--- src/rtl/bcd_pkg.sv ---
// Shared types and constants for the sequential binary-to-BCD converter.
package bcd_pkg;
  localparam int DIGIT_W = 4;
  localparam logic [3:0] ADD3_THRESH = 4'd4;

  typedef logic [3:0] bcd_digit_t;

  typedef enum logic {
    IDLE,
    SHIFT
  } conv_state_t;
endpackage

--- src/rtl/bcd_dabble_step.sv ---
// One combinational double-dabble step: add 3 to every digit above 4, then shift bit_in in.
// Zero latency; no handshake, the caller sequences the steps.
module bcd_dabble_step
  import bcd_pkg::*;
#(
  parameter int NDIG = 4
) (
  input  logic [DIGIT_W*NDIG-1:0] acc,
  input  logic                    bit_in,
  output logic [DIGIT_W*NDIG-1:0] acc_next,
  output logic                    carry
);
  logic [DIGIT_W*NDIG-1:0] adj;
  bcd_digit_t              d;

  always_comb begin
    adj = acc;
    d   = '0;
    for (int k = 0; k < NDIG; k++) begin
      d = acc[DIGIT_W*k +: DIGIT_W];
      if (d > ADD3_THRESH) d = d + 4'd3;
      adj[DIGIT_W*k +: DIGIT_W] = d;
    end
  end

  // The bit leaving the top digit would belong to digit NDIG, i.e. the value overflowed.
  assign acc_next = {adj[DIGIT_W*NDIG-2:0], bit_in};
  assign carry    = adj[DIGIT_W*NDIG-1];
endmodule

--- src/rtl/bcd_conv_seq.sv ---
// Bit-serial binary-to-BCD converter, one bit per clock, result BIN_W+1 cycles after accept;
// in_ready drops while busy. Leading-zero blanking enabled by BCD_CONV_LZ_BLANK_EN.
module bcd_conv_seq
  import bcd_pkg::*;
#(
  parameter int BIN_W = 14,
  parameter int NDIG  = 4
) (
  input  logic                    CLK,
  input  logic                    RST,
  input  logic                    in_valid,
  output logic                    in_ready,
  input  logic [BIN_W-1:0]        bin,
  output logic                    out_valid,
  output logic [DIGIT_W*NDIG-1:0] bcd,
  output logic                    overflow,
  output logic [NDIG-1:0]         blank
);
  localparam int CNT_W = $clog2(BIN_W + 1);

  conv_state_t             state;
  logic [CNT_W-1:0]        cnt;
  logic [BIN_W-1:0]        bin_sr;
  logic [DIGIT_W*NDIG-1:0] acc;
  logic                    ovf_sticky;

  logic [DIGIT_W*NDIG-1:0] acc_next;
  logic                    carry;
  logic                    ovf_next;

  bcd_dabble_step #(.NDIG(NDIG)) u_step (
    .acc      (acc),
    .bit_in   (bin_sr[BIN_W-1]),
    .acc_next (acc_next),
    .carry    (carry)
  );

  assign ovf_next = ovf_sticky | carry;

`ifdef BCD_CONV_LZ_BLANK_EN
  logic [NDIG-1:0] blank_next;
  logic            all_zero;

  // Digit 0 is never blanked so a zero value still shows a single "0".
  always_comb begin
    blank_next = '0;
    all_zero   = 1'b1;
    for (int k = NDIG - 1; k >= 1; k--) begin
      all_zero      = all_zero & (acc_next[DIGIT_W*k +: DIGIT_W] == '0);
      blank_next[k] = all_zero;
    end
    if (ovf_next) blank_next = '0;
  end
`else
  assign blank = '0;
`endif

  always_ff @(posedge CLK or posedge RST) begin
    if (RST) begin
      state      <= IDLE;
      in_ready   <= 1'b1;
      out_valid  <= 1'b0;
      bcd        <= '0;
      overflow   <= 1'b0;
      cnt        <= '0;
      bin_sr     <= '0;
      acc        <= '0;
      ovf_sticky <= 1'b0;
`ifdef BCD_CONV_LZ_BLANK_EN
      blank      <= '0;
`endif
    end else begin
      out_valid <= 1'b0;
      case (state)
        IDLE: begin
          if (in_valid && in_ready) begin
            bin_sr     <= bin;
            acc        <= '0;
            ovf_sticky <= 1'b0;
            cnt        <= CNT_W'(BIN_W);
            in_ready   <= 1'b0;
            state      <= SHIFT;
          end
        end
        SHIFT: begin
          bin_sr     <= bin_sr << 1;
          acc        <= acc_next;
          ovf_sticky <= ovf_next;
          cnt        <= cnt - CNT_W'(1);
          if (cnt == CNT_W'(1)) begin
            bcd       <= acc_next;
            overflow  <= ovf_next;
`ifdef BCD_CONV_LZ_BLANK_EN
            blank     <= blank_next;
`endif
            out_valid <= 1'b1;
            in_ready  <= 1'b1;
            state     <= IDLE;
          end
        end
        default: begin
          state    <= IDLE;
          in_ready <= 1'b1;
        end
      endcase
    end
  end
endmodule

--- config.mk ---
export PLATFORM = asap7
export DESIGN_NAME = bcd_conv_seq
export DESIGN_NICKNAME = d
export VERILOG_FILES = /design/src/rtl/bcd_pkg.sv /design/src/rtl/bcd_dabble_step.sv /design/src/rtl/bcd_conv_seq.sv
export SDC_FILE = /design/constraint.sdc
export NUM_CORES = 1
export LEC_CHECK = 0
export BUFFER_PORTS_ARGS = -buffer_cell BUFx3_ASAP7_75t_R
export CORE_MARGIN = 2
export CORE_UTILIZATION = 45
export CORNER = WC
export CTS_BUF_LIST = BUFx4_ASAP7_75t_R
export CTS_CLUSTER_SIZE = 14
export DETAILED_ROUTE_END_ITERATION = 8
export PLACE_DENSITY = 0.66
export SYNTH_ARGS = -nofsm -noshare
export SYNTH_HDL_FRONTEND = slang
export SYNTH_SLANG_ARGS = --single-unit
--- constraint.sdc ---
# times in ps, capacitances in fF
create_clock -name CLK -period 410 [get_ports CLK]
set_clock_uncertainty 5 [all_clocks]
set_input_delay 41 -clock CLK [delete_from_list [all_inputs] [get_ports CLK]]
set_output_delay 41 -clock CLK [all_outputs]
set_load 0.5 [all_outputs]
## Word level (Yosys, flattened, before mapping)

Cells that the tools add are included.
W data, S select, Z words.

| storage, ports and cells | value |
|---|---|
| flip-flop bits (word level) | 55 |
| input port bits | 17 |
| word-level logic and storage cells | 45 |

| operators by class | value |
|---|---|
| $add $sub $neg | 5 |
| magnitude comparators | 4 |
| equal/unequal tests | 3 |
| mux-type cells | 19 |
| bitwise operators | 2 |
| reductions and logical operators | 3 |

Operators with widths:

| operator | number |
|---|---|
| $pmux W16 S2 | 1 |
| $pmux W14 S2 | 1 |
| $mux W4 | 5 |
| $add A4 B2 Y4 const B | 4 |
| $gt A4 B3 Y1 const B | 4 |
| $mux W16 | 1 |
| $mux W14 | 1 |
| $pmux W4 S2 | 1 |
| $mux W1 | 6 |
| $pmux W1 S2 | 3 |
| $eq A4 B1 Y1 const B | 1 |
| $reduce_and A2 Y1 | 2 |
| $sub A4 B1 Y4 const B | 1 |
| $ne A2 B1 Y1 const B | 1 |
| $ne A2 B2 Y1 const B | 1 |
| $logic_and A1 B1 Y1 | 1 |
| $not A1 Y1 | 1 |
| $or A1 B1 Y1 | 1 |

## Depth between registers and ports, before layout

Gate-level depths: netlist (run 1).

| logic depth | value |
|---|---|
| depth in word-level cells | 4 |
| mapped depth | 6 |
| depth with buffers taken out | 5 |

## By module

Synthesis (run 1) repeated with hierarchy kept, for this count alone.

| unflattened totals | value |
|---|---|
| cells, all modules | 314 |
| area, all modules | 42.792 sq um |

By module, submodules not included:

| module | times used | cells an instance | area each (sq um) | sequential area each (sq um) |
|---|---|---|---|---|
| bcd_conv_seq | 1 | 264 | 37.864 | 20.849 |
| bcd_dabble_step | 1 | 50 | 4.928 | 0.000 |

## Worst setup path before layout (run 1)

Ideal clock, no wire load.

| path | value |
|---|---|
| path type | flip-flop to flip-flop |
| from | reg cnt[2] |
| to | reg bcd[1] |
| arrival time | 291.9 ps |
| data required time | 371.0 ps |
| path slack | 79.1 ps |
| stages on the path, launching flop included | 7 |
| clock period less this slack | 330.9 ps |
| path through | DFFASRHQNx1 AND3x4 NAND2x2 INVx4 BUFx12f NAND2x1 OA21x2 |

| between the ends | value |
|---|---|
| word-level cells in the longest chain between the ends | 2 |

RTL lines:

| item | line | text |
|---|---|---|
| start: declaration | bcd_conv_seq.sv:22 | `logic [CNT_W-1:0] cnt;` |
| start signal: assignment | bcd_conv_seq.sv:80 | `cnt <= CNT_W'(BIN_W);` |
| start signal: assignment | bcd_conv_seq.sv:89 | `cnt <= cnt - CNT_W'(1);` |
| $eq A4 B1 Y1 | bcd_conv_seq.sv:90 | `if (cnt == CNT_W'(1)) begin` |
| $reduce_and A2 Y1 (no source line) | -- |  |
| end signal: assignment | bcd_conv_seq.sv:91 | `bcd <= acc_next;` |
| end: declaration | bcd_conv_seq.sv:15 | `output logic [DIGIT_W*NDIG-1:0] bcd,` |

Every way passes these cells.
A chain may end at the register's enable or synchronous reset.

## Worst setup path after layout (run 1)

| path | value |
|---|---|
| from | reg in_ready |
| to | out in_ready |

RTL lines:

| item | line | text |
|---|---|---|
| start: declaration | bcd_conv_seq.sv:12 | `output logic in_ready,` |
| start signal: assignment | bcd_conv_seq.sv:61 | `in_ready <= 1'b1;` |
| start signal: assignment | bcd_conv_seq.sv:81 | `in_ready <= 1'b0;` |
| start signal: assignment | bcd_conv_seq.sv:97 | `in_ready <= 1'b1;` |

No word-level cell between the ends.

==> impl_metrics.csv, run 1 <==
group,metric,value,unit
sta,hold_viol_final,0,
sta,maxSlewHeadroom,53.26,%
setup_path,rrSetupSlack,49,ps
pwr,pwr-share-seq,42.5,%
sta,tns,0,ps
setup_path,cp_num_cells,3,
global_route,globalRouteTotalUtil,4.665,%
place,place_area,48.17,sq um
final_layout,area_growth,17.93,%
pwr,p_per_area,12360,nW/um^2
route,drcViolationCount,0,
logic_synthesis,synth_top_cell_by_area,"DFFASRHQNx1",
worst_hold_path,holdCritStartpoint,"bin[6]",
route,firstDrtPassIters,3,
global_route,grt_pass1_vias,2428,
clock_tree,htree_levels,2,
pwr,clock_power_share,9.8,%
global_route,grt_max_degree,30,
setup_path,path_delay_family,"buffers and inverters",
pwr,vdd_drop_max,3.331,mV
route,avgViaCountPerCell,6.029,
logic_synthesis,netlist_area,42.36,sq um
final_layout,fillers,521,
clock_tree,cts-buffers-inserted,5,
sta,slew_viol_final,0,
global_route,use_m3,8.860,%
pwr,swShare,36.92,%
place,io_buffer_count,35,
worst_hold_path,holdCritPathClass,"input port to register",
logic_synthesis,yosys-top-cells-area,"DFFASRHQNx1 (49%), AO21x1 (7.0%), AOI21x1 (6.3%), INVx1 (4.5%), OAI22x1 (4.5%)",
sta,tightest_slew,149.6,ps
clock_tree,cts_tree,"done",
logic_synthesis,syn_inst,281,
setup_path,cpMaxStageDelayCell,"DFFASRHQNx1",
route,num_vias,2725,
logic_synthesis,ys_seq_area_share,49.23,%
final_layout,nNetsFinal,398,
logic_synthesis,synth_flop_cell,"DFFASRHQNx1",
setup_path,crit_path_max_fanout,14,
setup_path,path_cells,"INVx2, BUFx2, BUFx3",
sta,max_freq,2663,MHz
floorplan,die_area,187.7,sq um
floorplan,dieHeight,13.70,um
setup_path,r2r-start,"state",
global_route,grt_util_m2,11.04,%
setup_path,startpoint,"in_ready",
setup_path,cp-start-kind,"register",
clock_tree,cts-root-buf,"BUFx4",
logic_synthesis,avgSynthCellArea,0.1507,sq um
sta,period_minus_slack,375.5,ps
clock_tree,cts.path.max_buffers,2,
global_route,busiest_layer,"M2",
setup_path,critPathKind,"register to primary output",
outcome,status,"complete, no violations",
floorplan,std_cell_rows,35,
pwr,internal-power,0.3889,mW
pwr,power_frac_comb,47.7,%
sta,fin_crit_sh,91.60,%
setup_path,r2r_cells,4,
final_layout,stdcell_area,49.95,sq um
route,postRouteAntennaNets,0,
route,wire_per_inst,1.593,um
floorplan,start_util,46.63,%
logic_synthesis,netlist-cell-type-count,29,
route,wl,720,um
sta,rsz0062_at_grt,"no",
setup_path,end_kind,"primary output",
logic_synthesis,async_reset_ff_share,100.0,%
worst_hold_path,holdPathStages,4,
logic_synthesis,synth_top_area_share,49.23,%
place,place_hpwl,523.3,um
setup_path,critPathMaxStageDelay,111,ps
setup_path,cp.arrival,330,ps
sta,setup_viol,0,
pwr,total_power,0.6173,mW
pwr,leakagePower,447.0,nW
final_layout,multi_input_area,16.81,sq um
job,maxCapViolations,0,
floorplan,core,90.83,sq um
floorplan,die_x,13.70,um
logic_synthesis,yosys_warnings,1,
clock_tree,clkTransAtPathRegs,43,ps
clock_tree,cts_sinks,55,
final_layout,antennaDiodeCount,0,
final_layout,seqCellArea,20.85,sq um
global_route,grt_use_m4,1.462,%
floorplan,io_pins,40,
place,gp_congestion,0.5353,
final_layout,drive_gt1_share,31.68,%
global_route,gr-total-overflow,0,
setup_path,critPathRequiredTime,364,ps
clock_tree,clk_latency,85,ps
pwr,switchingPower,0.2279,mW
clock_tree,cts.repair.resized,0,
route,drtIter0Drc,56,
logic_synthesis,yosys_register_bits,55,
setup_path,crit_buf_inv,3,
global_route,grt_pass1_wl,1195,um
==> timing repair <==
item                                   CTS  global route
hold buffers                             8             6
setup buffers                            0             0
setup endpoints to repair                0             0
endpoints found under the hold margin   33             6
==> power by group through the flow <==
| stage | clock network [mW] | registers [mW] | logic (mW) |
|---|---|---|---|
| final | 0.0605 | 0.263 | 0.294 |
| after global routing | 0.0655 | 0.268 | 0.312 |
| after CTS | 0.0618 | 0.263 | 0.297 |
| after detailed placement | 0 | 0.267 | 0.295 |
| after global placement | 0 | 0.266 | 0.293 |
| after floorplan | 0 | 0.252 | 0.265 |
==> synth_stat cells, types with 6 or more instances <==
cell type / instances
DFFASRHQNx1: 55
INVx1: 44
AO21x1: 34
AOI21x1: 23
NAND2x1: 19
OA211x2: 16
OA21x2: 14
AND2x2: 13
OAI22x1: 13
BUFx2: 11
OAI21x1: 6
==> worst register-to-register path, stage delays in order (launching register included) <==
cell	delay, ps
DFFASRHQNx1	120
BUFx3	80
AND3x1	72
AO21x1	32
OA22x2	32
==> flip-flops by register name, indices dropped and copies added, names as in the netlist <==
| signal | flops |
|---|---|
| cnt | 4 |
| bcd | 16 |
| overflow | 1 |
| bin_sr | 14 |
| out_valid | 1 |
| ovf_sticky | 1 |
| in_ready | 1 |
| state | 1 |
| acc | 16 |
==> cells by family after synthesis <==
group / count (synthesis) / synth area share [%]
AO/OA/AOI/OAI: 107 / 27.61
XOR/XNOR: 5 / 1.893
buffers and inverters: 68 / 10.88
flip-flops: 55 / 49.23
other: 2 / 0.2065
AND/OR/NAND/NOR: 44 / 10.19
==> final timing paths <==
check	endpoint
worst max-delay path	in_ready
worst min-delay path	bin_sr[6]
worst max register to register	cnt[3]
worst min register to register	bin_sr[3]
max in group asynchronous	acc[2]
min in group asynchronous	cnt[3]
==> placed cells by master, fill, tap and decap left out <==
master       count
DFFASRHQNx1     55
TIEHIx1         55
INVx1           43
BUFx3           37
AO21x1          34
AOI21x1         23
NAND2x1         19
BUFx2           19
OA211x2         16
OA21x2          14
AND2x2          13
OAI22x1         13
OAI21x1          6
BUFx4            6
INVx3            4
XNOR2x2          4
NAND3x1          4
TIELOx1          4
AND3x1           3
NOR2x1           2
INVx2            1
XOR2x2           1
OR2x2            1
AND3x4           1
NAND2x2          1
INVx4            1
OA22x2           1
BUFx5            1
==> per-layer routing <==
layer | part of all wire, % | wire length, um | vias to the layer above
M7 | 0 | 0 | -
M1 | - | - | 1058
M6 | 0 | 0 | 0
M4 | 6.0 | 43 | 25
M2 | 42 | 299 | 1530
M5 | 2.9 | 21 | 0
M3 | 49 | 356 | 112
==> area by class of cell <==
type | count | share of cell area (%)
clock buffer | 6 | 1.226
clock inverter | 2 | 0.2919
multi-input combinational | 156 | 33.65
timing repair buffer | 57 | 9.486
tap | 70 | 4.086
sequential | 55 | 41.74
inverter | 47 | 4.349
tie | 59 | 5.166
==> stage by stage <==
stage	std cells	util (%)	hold WS (ps)	setup WS, ps
after floorplan	338	-	46.59	26.38
after global placement	430	53.03	71.89	57.21
after detailed placement	430	53.03	71.05	50.13
after CTS	446	54.51	0.004219	35.86
after global routing	452	54.99	2.453	18.58
final	452	54.99	3.619	34.45
Power figures use the tool's default switching activity.
==> run 2: changes to the inputs <==
--- a/config.mk
+++ b/config.mk
@@ -6,13 +6,15 @@
 export NUM_CORES = 1
 export LEC_CHECK = 0
 export BUFFER_PORTS_ARGS = -buffer_cell BUFx3_ASAP7_75t_R
+export CELL_PAD_IN_SITES_DETAIL_PLACEMENT = 1
+export CELL_PAD_IN_SITES_GLOBAL_PLACEMENT = 1
 export CORE_MARGIN = 2
 export CORE_UTILIZATION = 45
 export CORNER = WC
 export CTS_BUF_LIST = BUFx4_ASAP7_75t_R
 export CTS_CLUSTER_SIZE = 14
 export DETAILED_ROUTE_END_ITERATION = 8
-export PLACE_DENSITY = 0.66
+export PLACE_DENSITY_LB_ADDON = 0.1
 export SYNTH_ARGS = -nofsm -noshare
 export SYNTH_HDL_FRONTEND = slang
 export SYNTH_SLANG_ARGS = --single-unit
==> run 2 against run 1 <==
Net effect:
- global-route usage up 0.57 points
- sequential cell count did not move
- worst hold slack lost 1.1 ps
- non-clock buffer count down 2
- sequential power barely moved
- sequential share of layout area increased by 0.16 points
- die area is the same
- cell count down 0.44%
- design area down 0.38%
- utilization is 0.21 points lower
==> impl_metrics.csv, run 2 (same netlist as run 1, synthesis figures left out) <==
group,metric,value,unit
setup_path,cp.arrival,332,ps
clock_tree,cts_tree,"done",
pwr,switchingPower,0.2305,mW
setup_path,critPathKind,"register to primary output",
floorplan,io_pins,40,
sta,tns,0,ps
floorplan,start_util,46.63,%
sta,hold_slack,2.498,ps
sta,tightest_slew,188.7,ps
pwr,vdd_drop_max,3.104,mV
worst_hold_path,holdCritPathClass,"input port to register",
sta,fin_crit_sh,92.25,%
final_layout,post-route-util,54.78,%
route,dr_wl_m3,390,um
sta,setup_viol,0,
floorplan,dieHeight,13.70,um
final_layout,area_growth,17.49,%
global_route,globalRouteTotalUtil,5.230,%
setup_path,crit_buf_inv,3,
route,wl_m2,320,um
setup_path,crit_path_max_fanout,12,
final_layout,nNetsFinal,396,
place,gp_congestion,0.5366,
route,postRouteAntennaNets,0,
setup_path,cpMaxStageDelayCell,"DFFASRHQNx1",
final_layout,top_regs,"acc (16), bcd (16), bin_sr (14)",
clock_tree,clkTransAtPathRegs,45,ps
pwr,total_power,0.6163,mW
final_layout,mostFrequentLayoutCells,"DFFASRHQNx1 (55), TIEHIx1 (55), INVx1 (43), BUFx3 (35), AO21x1 (34)",
route,firstDrtPassIters,4,
route,num_vias,2793,
clock_tree,cts_setup_buffers,0,
floorplan,core,90.83,sq um
global_route,grt_max_degree,31,
sta,hold_viol_final,0,
sta,slew_viol_final,0,
setup_path,end_kind,"primary output",
sta,period_minus_slack,378.2,ps
outcome,status,"complete, no violations",
floorplan,die_area,187.7,sq um
clock_tree,cts_sinks,55,
final_layout,drive_gt1_share,31.32,%
place,place_hpwl,570.6,um
route,wl,792,um
clock_tree,cts-buffers-inserted,5,
route,drtIter0Drc,109,
pwr,power_frac_comb,48.0,%
sta,setup_ws,31.78,ps
setup_path,path_delay_family,"buffers and inverters",
final_layout,antennaDiodeCount,0,
job,maxCapViolations,0,
setup_path,path_cells,"INVx2, BUFx2, BUFx3",
place,place_area,48.13,sq um
route,drcViolationCount,0,
pwr,p_per_area,12390,nW/um^2
place,io_buffer_count,35,
global_route,grt_pass1_wl,1333,um
clock_tree,cts-root-buf,"BUFx4",
global_route,grt_pass1_vias,2674,
route,avgViaCountPerCell,6.207,
final_layout,layout.cells.non_filler,450,
pwr,swShare,37.39,%
pwr,leakagePower,443.3,nW
pwr,internal-power,0.3854,mW
pwr,clock_power_share,9.3,%
pwr,pwr-share-seq,42.7,%
route,wire_per_inst,1.760,um
setup_path,critPathRequiredTime,364,ps
sta,maxSlewHeadroom,41.03,%
sta,max_freq,2644,MHz
place,place_ws,52.01,ps
sta,rsz0062_at_grt,"no",
floorplan,std_cell_rows,35,
final_layout,stdcell_area,49.76,sq um
global_route,gr-total-overflow,0,
setup_path,critPathMaxStageDelay,112,ps
clock_tree,clk_latency,86,ps
route,dr_wl_m4,57,um
floorplan,die_x,13.70,um
clock_tree,htree_levels,2,
setup_path,cp-start-kind,"register",
clock_tree,cts.path.max_buffers,2,
place,dp_cells,429,
## run 2: changes by cell type in the layout (fill, tap and decap cells not counted), sizes merged
cell / delta
BUF: -3
INV: +1
## run 2: worst paths after layout
| check | slack (ps) | to | cells after the start | startpoint |
|---|---|---|---|---|
| worst max-delay path | 32 | in_ready | 3 | in_ready |
| worst min-delay path | 2 | bin_sr[13] | 4 | bin[13] |
| worst max register to register | 43 | bcd[1] | 5 | cnt[2] |
| worst min register to register | 73 | bin_sr[7] | 1 | bin_sr[6] |
| max in group asynchronous | 261 | bcd[12] | 4 | RST |
| min in group asynchronous | 7 | state | 3 | RST |
## run 2: power by group through the flow
stage          Combinational (mW)  Sequential, mW  Clock [mW]
3_3_place_gp                0.294           0.267           0
5_1_grt                     0.314           0.269      0.0623
3_5_place_dp                0.297           0.268           0
2_1_floorplan               0.265           0.252           0
6_report                    0.296           0.263      0.0573
4_1_cts                     0.300           0.264      0.0581
## run 2: timing repair
item,4_1_cts,5_1_grt
endpoints found under the hold margin,33,2
gates resized for setup,0,0
hold buffers,11,2
## run 2: tightest hold or removal path, stage by stage
cell     delay (ps)
BUFx3            21
INVx1            11
OA211x2          37
AOI21x1          12
## run 2: cell type report
cell class,instances,area [sq um]
Clock buffer,5,0.5103
Clock inverter,3,0.1750
Fill cell,654,41.07
Inverter,47,2.158
Multi-Input combinational cell,156,16.81
Sequential cell,55,20.85
Tap cell,70,2.041
Tie cell,59,2.581
Timing Repair Buffer,55,4.636
## run 2: per-layer routing
layer  up-vias  GRT usage [%]  share of wire, %
M1        1054              -                 -
M2        1611          11.48                40
M3         100          10.55                49
M4          28          2.060               7.2
M5           0          1.349               2.9
M6           0              0                 0
M7           -              0                 0
==> run 3: changes to the inputs <==
--- a/config.mk
+++ b/config.mk
@@ -14,7 +14,7 @@
 export CTS_BUF_LIST = BUFx4_ASAP7_75t_R
 export CTS_CLUSTER_SIZE = 14
 export DETAILED_ROUTE_END_ITERATION = 8
-export PLACE_DENSITY_LB_ADDON = 0.1
+export PLACE_DENSITY = 0.82
 export SYNTH_ARGS = -nofsm -noshare
 export SYNTH_HDL_FRONTEND = slang
 export SYNTH_SLANG_ARGS = --single-unit
==> run 3 against run 2 <==
Net effect:
- register-to-register slack got worse by 13 ps
- cell count fell by 2.2%
- utilization fell by 0.77 points
- first-iteration DRC count fell by 24%
- sequential power barely moved
- combinational power barely moved
- sequential share of layout area rose by 0.60 points
- power barely moved
- worst setup slack got worse by 1.5 ps
- sequential cell count did not move
- maximum frequency fell by 0.39%
- critical path type is now register to register
- largest power group unchanged
==> impl_metrics.csv, run 3 (same netlist as run 1, synthesis figures left out) <==
group,metric,value,unit
sta,tns,0,ps
place,io_buffer_count,35,
outcome,status,"complete, no violations",
floorplan,io_pins,40,
setup_path,cpMaxStageDelayCell,"DFFASRHQNx1",
route,top_layer_used,"M5",
setup_path,critPathRequiredTime,458,ps
final_layout,post-route-util,54.01,%
route,drcViolationCount,0,
sta,fin_crit_sh,92.61,%
final_layout,antennaDiodeCount,0,
place,place_area,48.16,sq um
setup_path,path_cells,"BUFx2, OA211x2, AOI21x1",
sta,setup_ws,30.28,ps
route,wire_per_inst,1.755,um
pwr,internal-power,0.3871,mW
global_route,grt_pass1_wl,1293,um
global_route,grt_max_degree,36,
sta,maxSlewHeadroom,46.56,%
global_route,globalRouteTotalUtil,5.107,%
pwr,switchingPower,0.2286,mW
clock_tree,cts_sinks,55,
floorplan,std_cell_rows,35,
pwr,pwr-share-seq,42.6,%
setup_path,critPathKind,"register to register",
route,wl,772,um
route,drtIter0Drc,83,
sta,setup_viol,0,
route,num_vias,2661,
global_route,gr-total-overflow,0,
global_route,grt_pass1_vias,2550,
worst_hold_path,holdCritPathClass,"input port to register",
floorplan,die_area,187.7,sq um
setup_path,cp.arrival,427,ps
final_layout,mostFrequentLayoutCells,"DFFASRHQNx1 (55), TIEHIx1 (55), INVx1 (43), BUFx3 (36), AO21x1 (34)",
route,postRouteAntennaNets,0,
place,place_hpwl,583.9,um
final_layout,area_growth,15.83,%
setup_path,crit_path_max_fanout,23,
floorplan,die_x,13.70,um
route,dr_wl_m3,397,um
pwr,vdd_drop_max,3.844,mV
setup_path,cp-start-kind,"register",
place,dp_cells,430,
pwr,power_frac_comb,48.3,%
floorplan,core,90.83,sq um
setup_path,crit_buf_inv,1,
place,gp_congestion,0.5495,
final_layout,nNetsFinal,388,
final_layout,top_regs,"acc (16), bcd (16), bin_sr (14)",
route,firstDrtPassIters,4,
pwr,clock_power_share,9.0,%
pwr,swShare,37.10,%
clock_tree,clk_latency,83,ps
setup_path,end_kind,"register",
sta,period_minus_slack,379.7,ps
place,place_ws,31.35,ps
sta,slew_viol_final,0,
floorplan,start_util,46.63,%
route,wl_m2,293,um
pwr,total_power,0.6162,mW
sta,tightest_slew,171.0,ps
sta,hold_slack,2.268,ps
pwr,p_per_area,12560,nW/um^2
setup_path,critPathMaxStageDelay,123,ps
clock_tree,cts.path.max_buffers,2,
job,maxCapViolations,0,
route,dr_wl_m4,63,um
sta,max_freq,2634,MHz
setup_path,path_delay_family,"flip-flops",
clock_tree,cts_tree,"done",
final_layout,drive_gt1_share,29.46,%
route,avgViaCountPerCell,6.048,
sta,hold_viol_final,0,
final_layout,stdcell_area,49.06,sq um
sta,rsz0062_at_grt,"no",
clock_tree,cts-buffers-inserted,5,
clock_tree,cts-root-buf,"BUFx4",
clock_tree,htree_levels,2,
final_layout,layout.cells.non_filler,440,
pwr,leakagePower,434.2,nW
clock_tree,cts_setup_buffers,0,
floorplan,dieHeight,13.70,um
clock_tree,clkTransAtPathRegs,40,ps
## run 3: cell types whose count changed in the layout (fill, tap and decap cells not counted)
cell / before / now
BUFx3: 35 / 36
INVx3: 1 / 2
BUFx6f: 1 / 0
BUFx2: 18 / 10
BUFx4: 5 / 6
INVx2: 5 / 1
## run 3: path summary, 6_finish.rpt
path / end / cells after the start / from / slack [ps]
hold / removal: bin_sr[9] / 4 / bin[9] / 2
setup / recovery: bin_sr[3] / 3 / state / 30
setup reg to reg: bin_sr[3] / 3 / state / 30
max in group asynchronous: bin_sr[6] / 4 / RST / 255
hold reg to reg: bin_sr[7] / 1 / bin_sr[6] / 75
min in group asynchronous: bcd[11] / 3 / RST / 8
## run 3: layer usage
metal	up-vias	global-route usage [%]
M3	126	10.43
M7	-	0
M5	0	1.096
M1	1036	-
M2	1479	11.40
M6	0	0
M4	20	1.854
## run 3: power by group through the flow
stage	Clock, mW	Combinational, mW	Sequential [mW]
2_1_floorplan	0	0.265	0.252
3_5_place_dp	0	0.300	0.267
4_1_cts	0.0570	0.301	0.263
3_3_place_gp	0	0.296	0.265
6_report	0.0557	0.298	0.263
5_1_grt	0.0605	0.317	0.268
## run 3: timing repair
item                                   in CTS  in global routing
endpoints found under the hold margin      34                  2
hold buffers                                2                  2
gates resized for setup                     0                  0
## run 3: cell type report
cell class	instances	area [sq um]
multi-input cells	156	16.81
fillers	658	41.77
repair buffers	47	3.995
inverters	47	2.172
clock buffers	6	0.6124
well taps	70	2.041
flip-flops and latches	55	20.85
tie cells	59	2.581
## run 3: tightest hold or removal path, stage by stage
cell	delay, ps
BUFx3	21
INVx1	9
OA211x2	36
AOI21x1	12
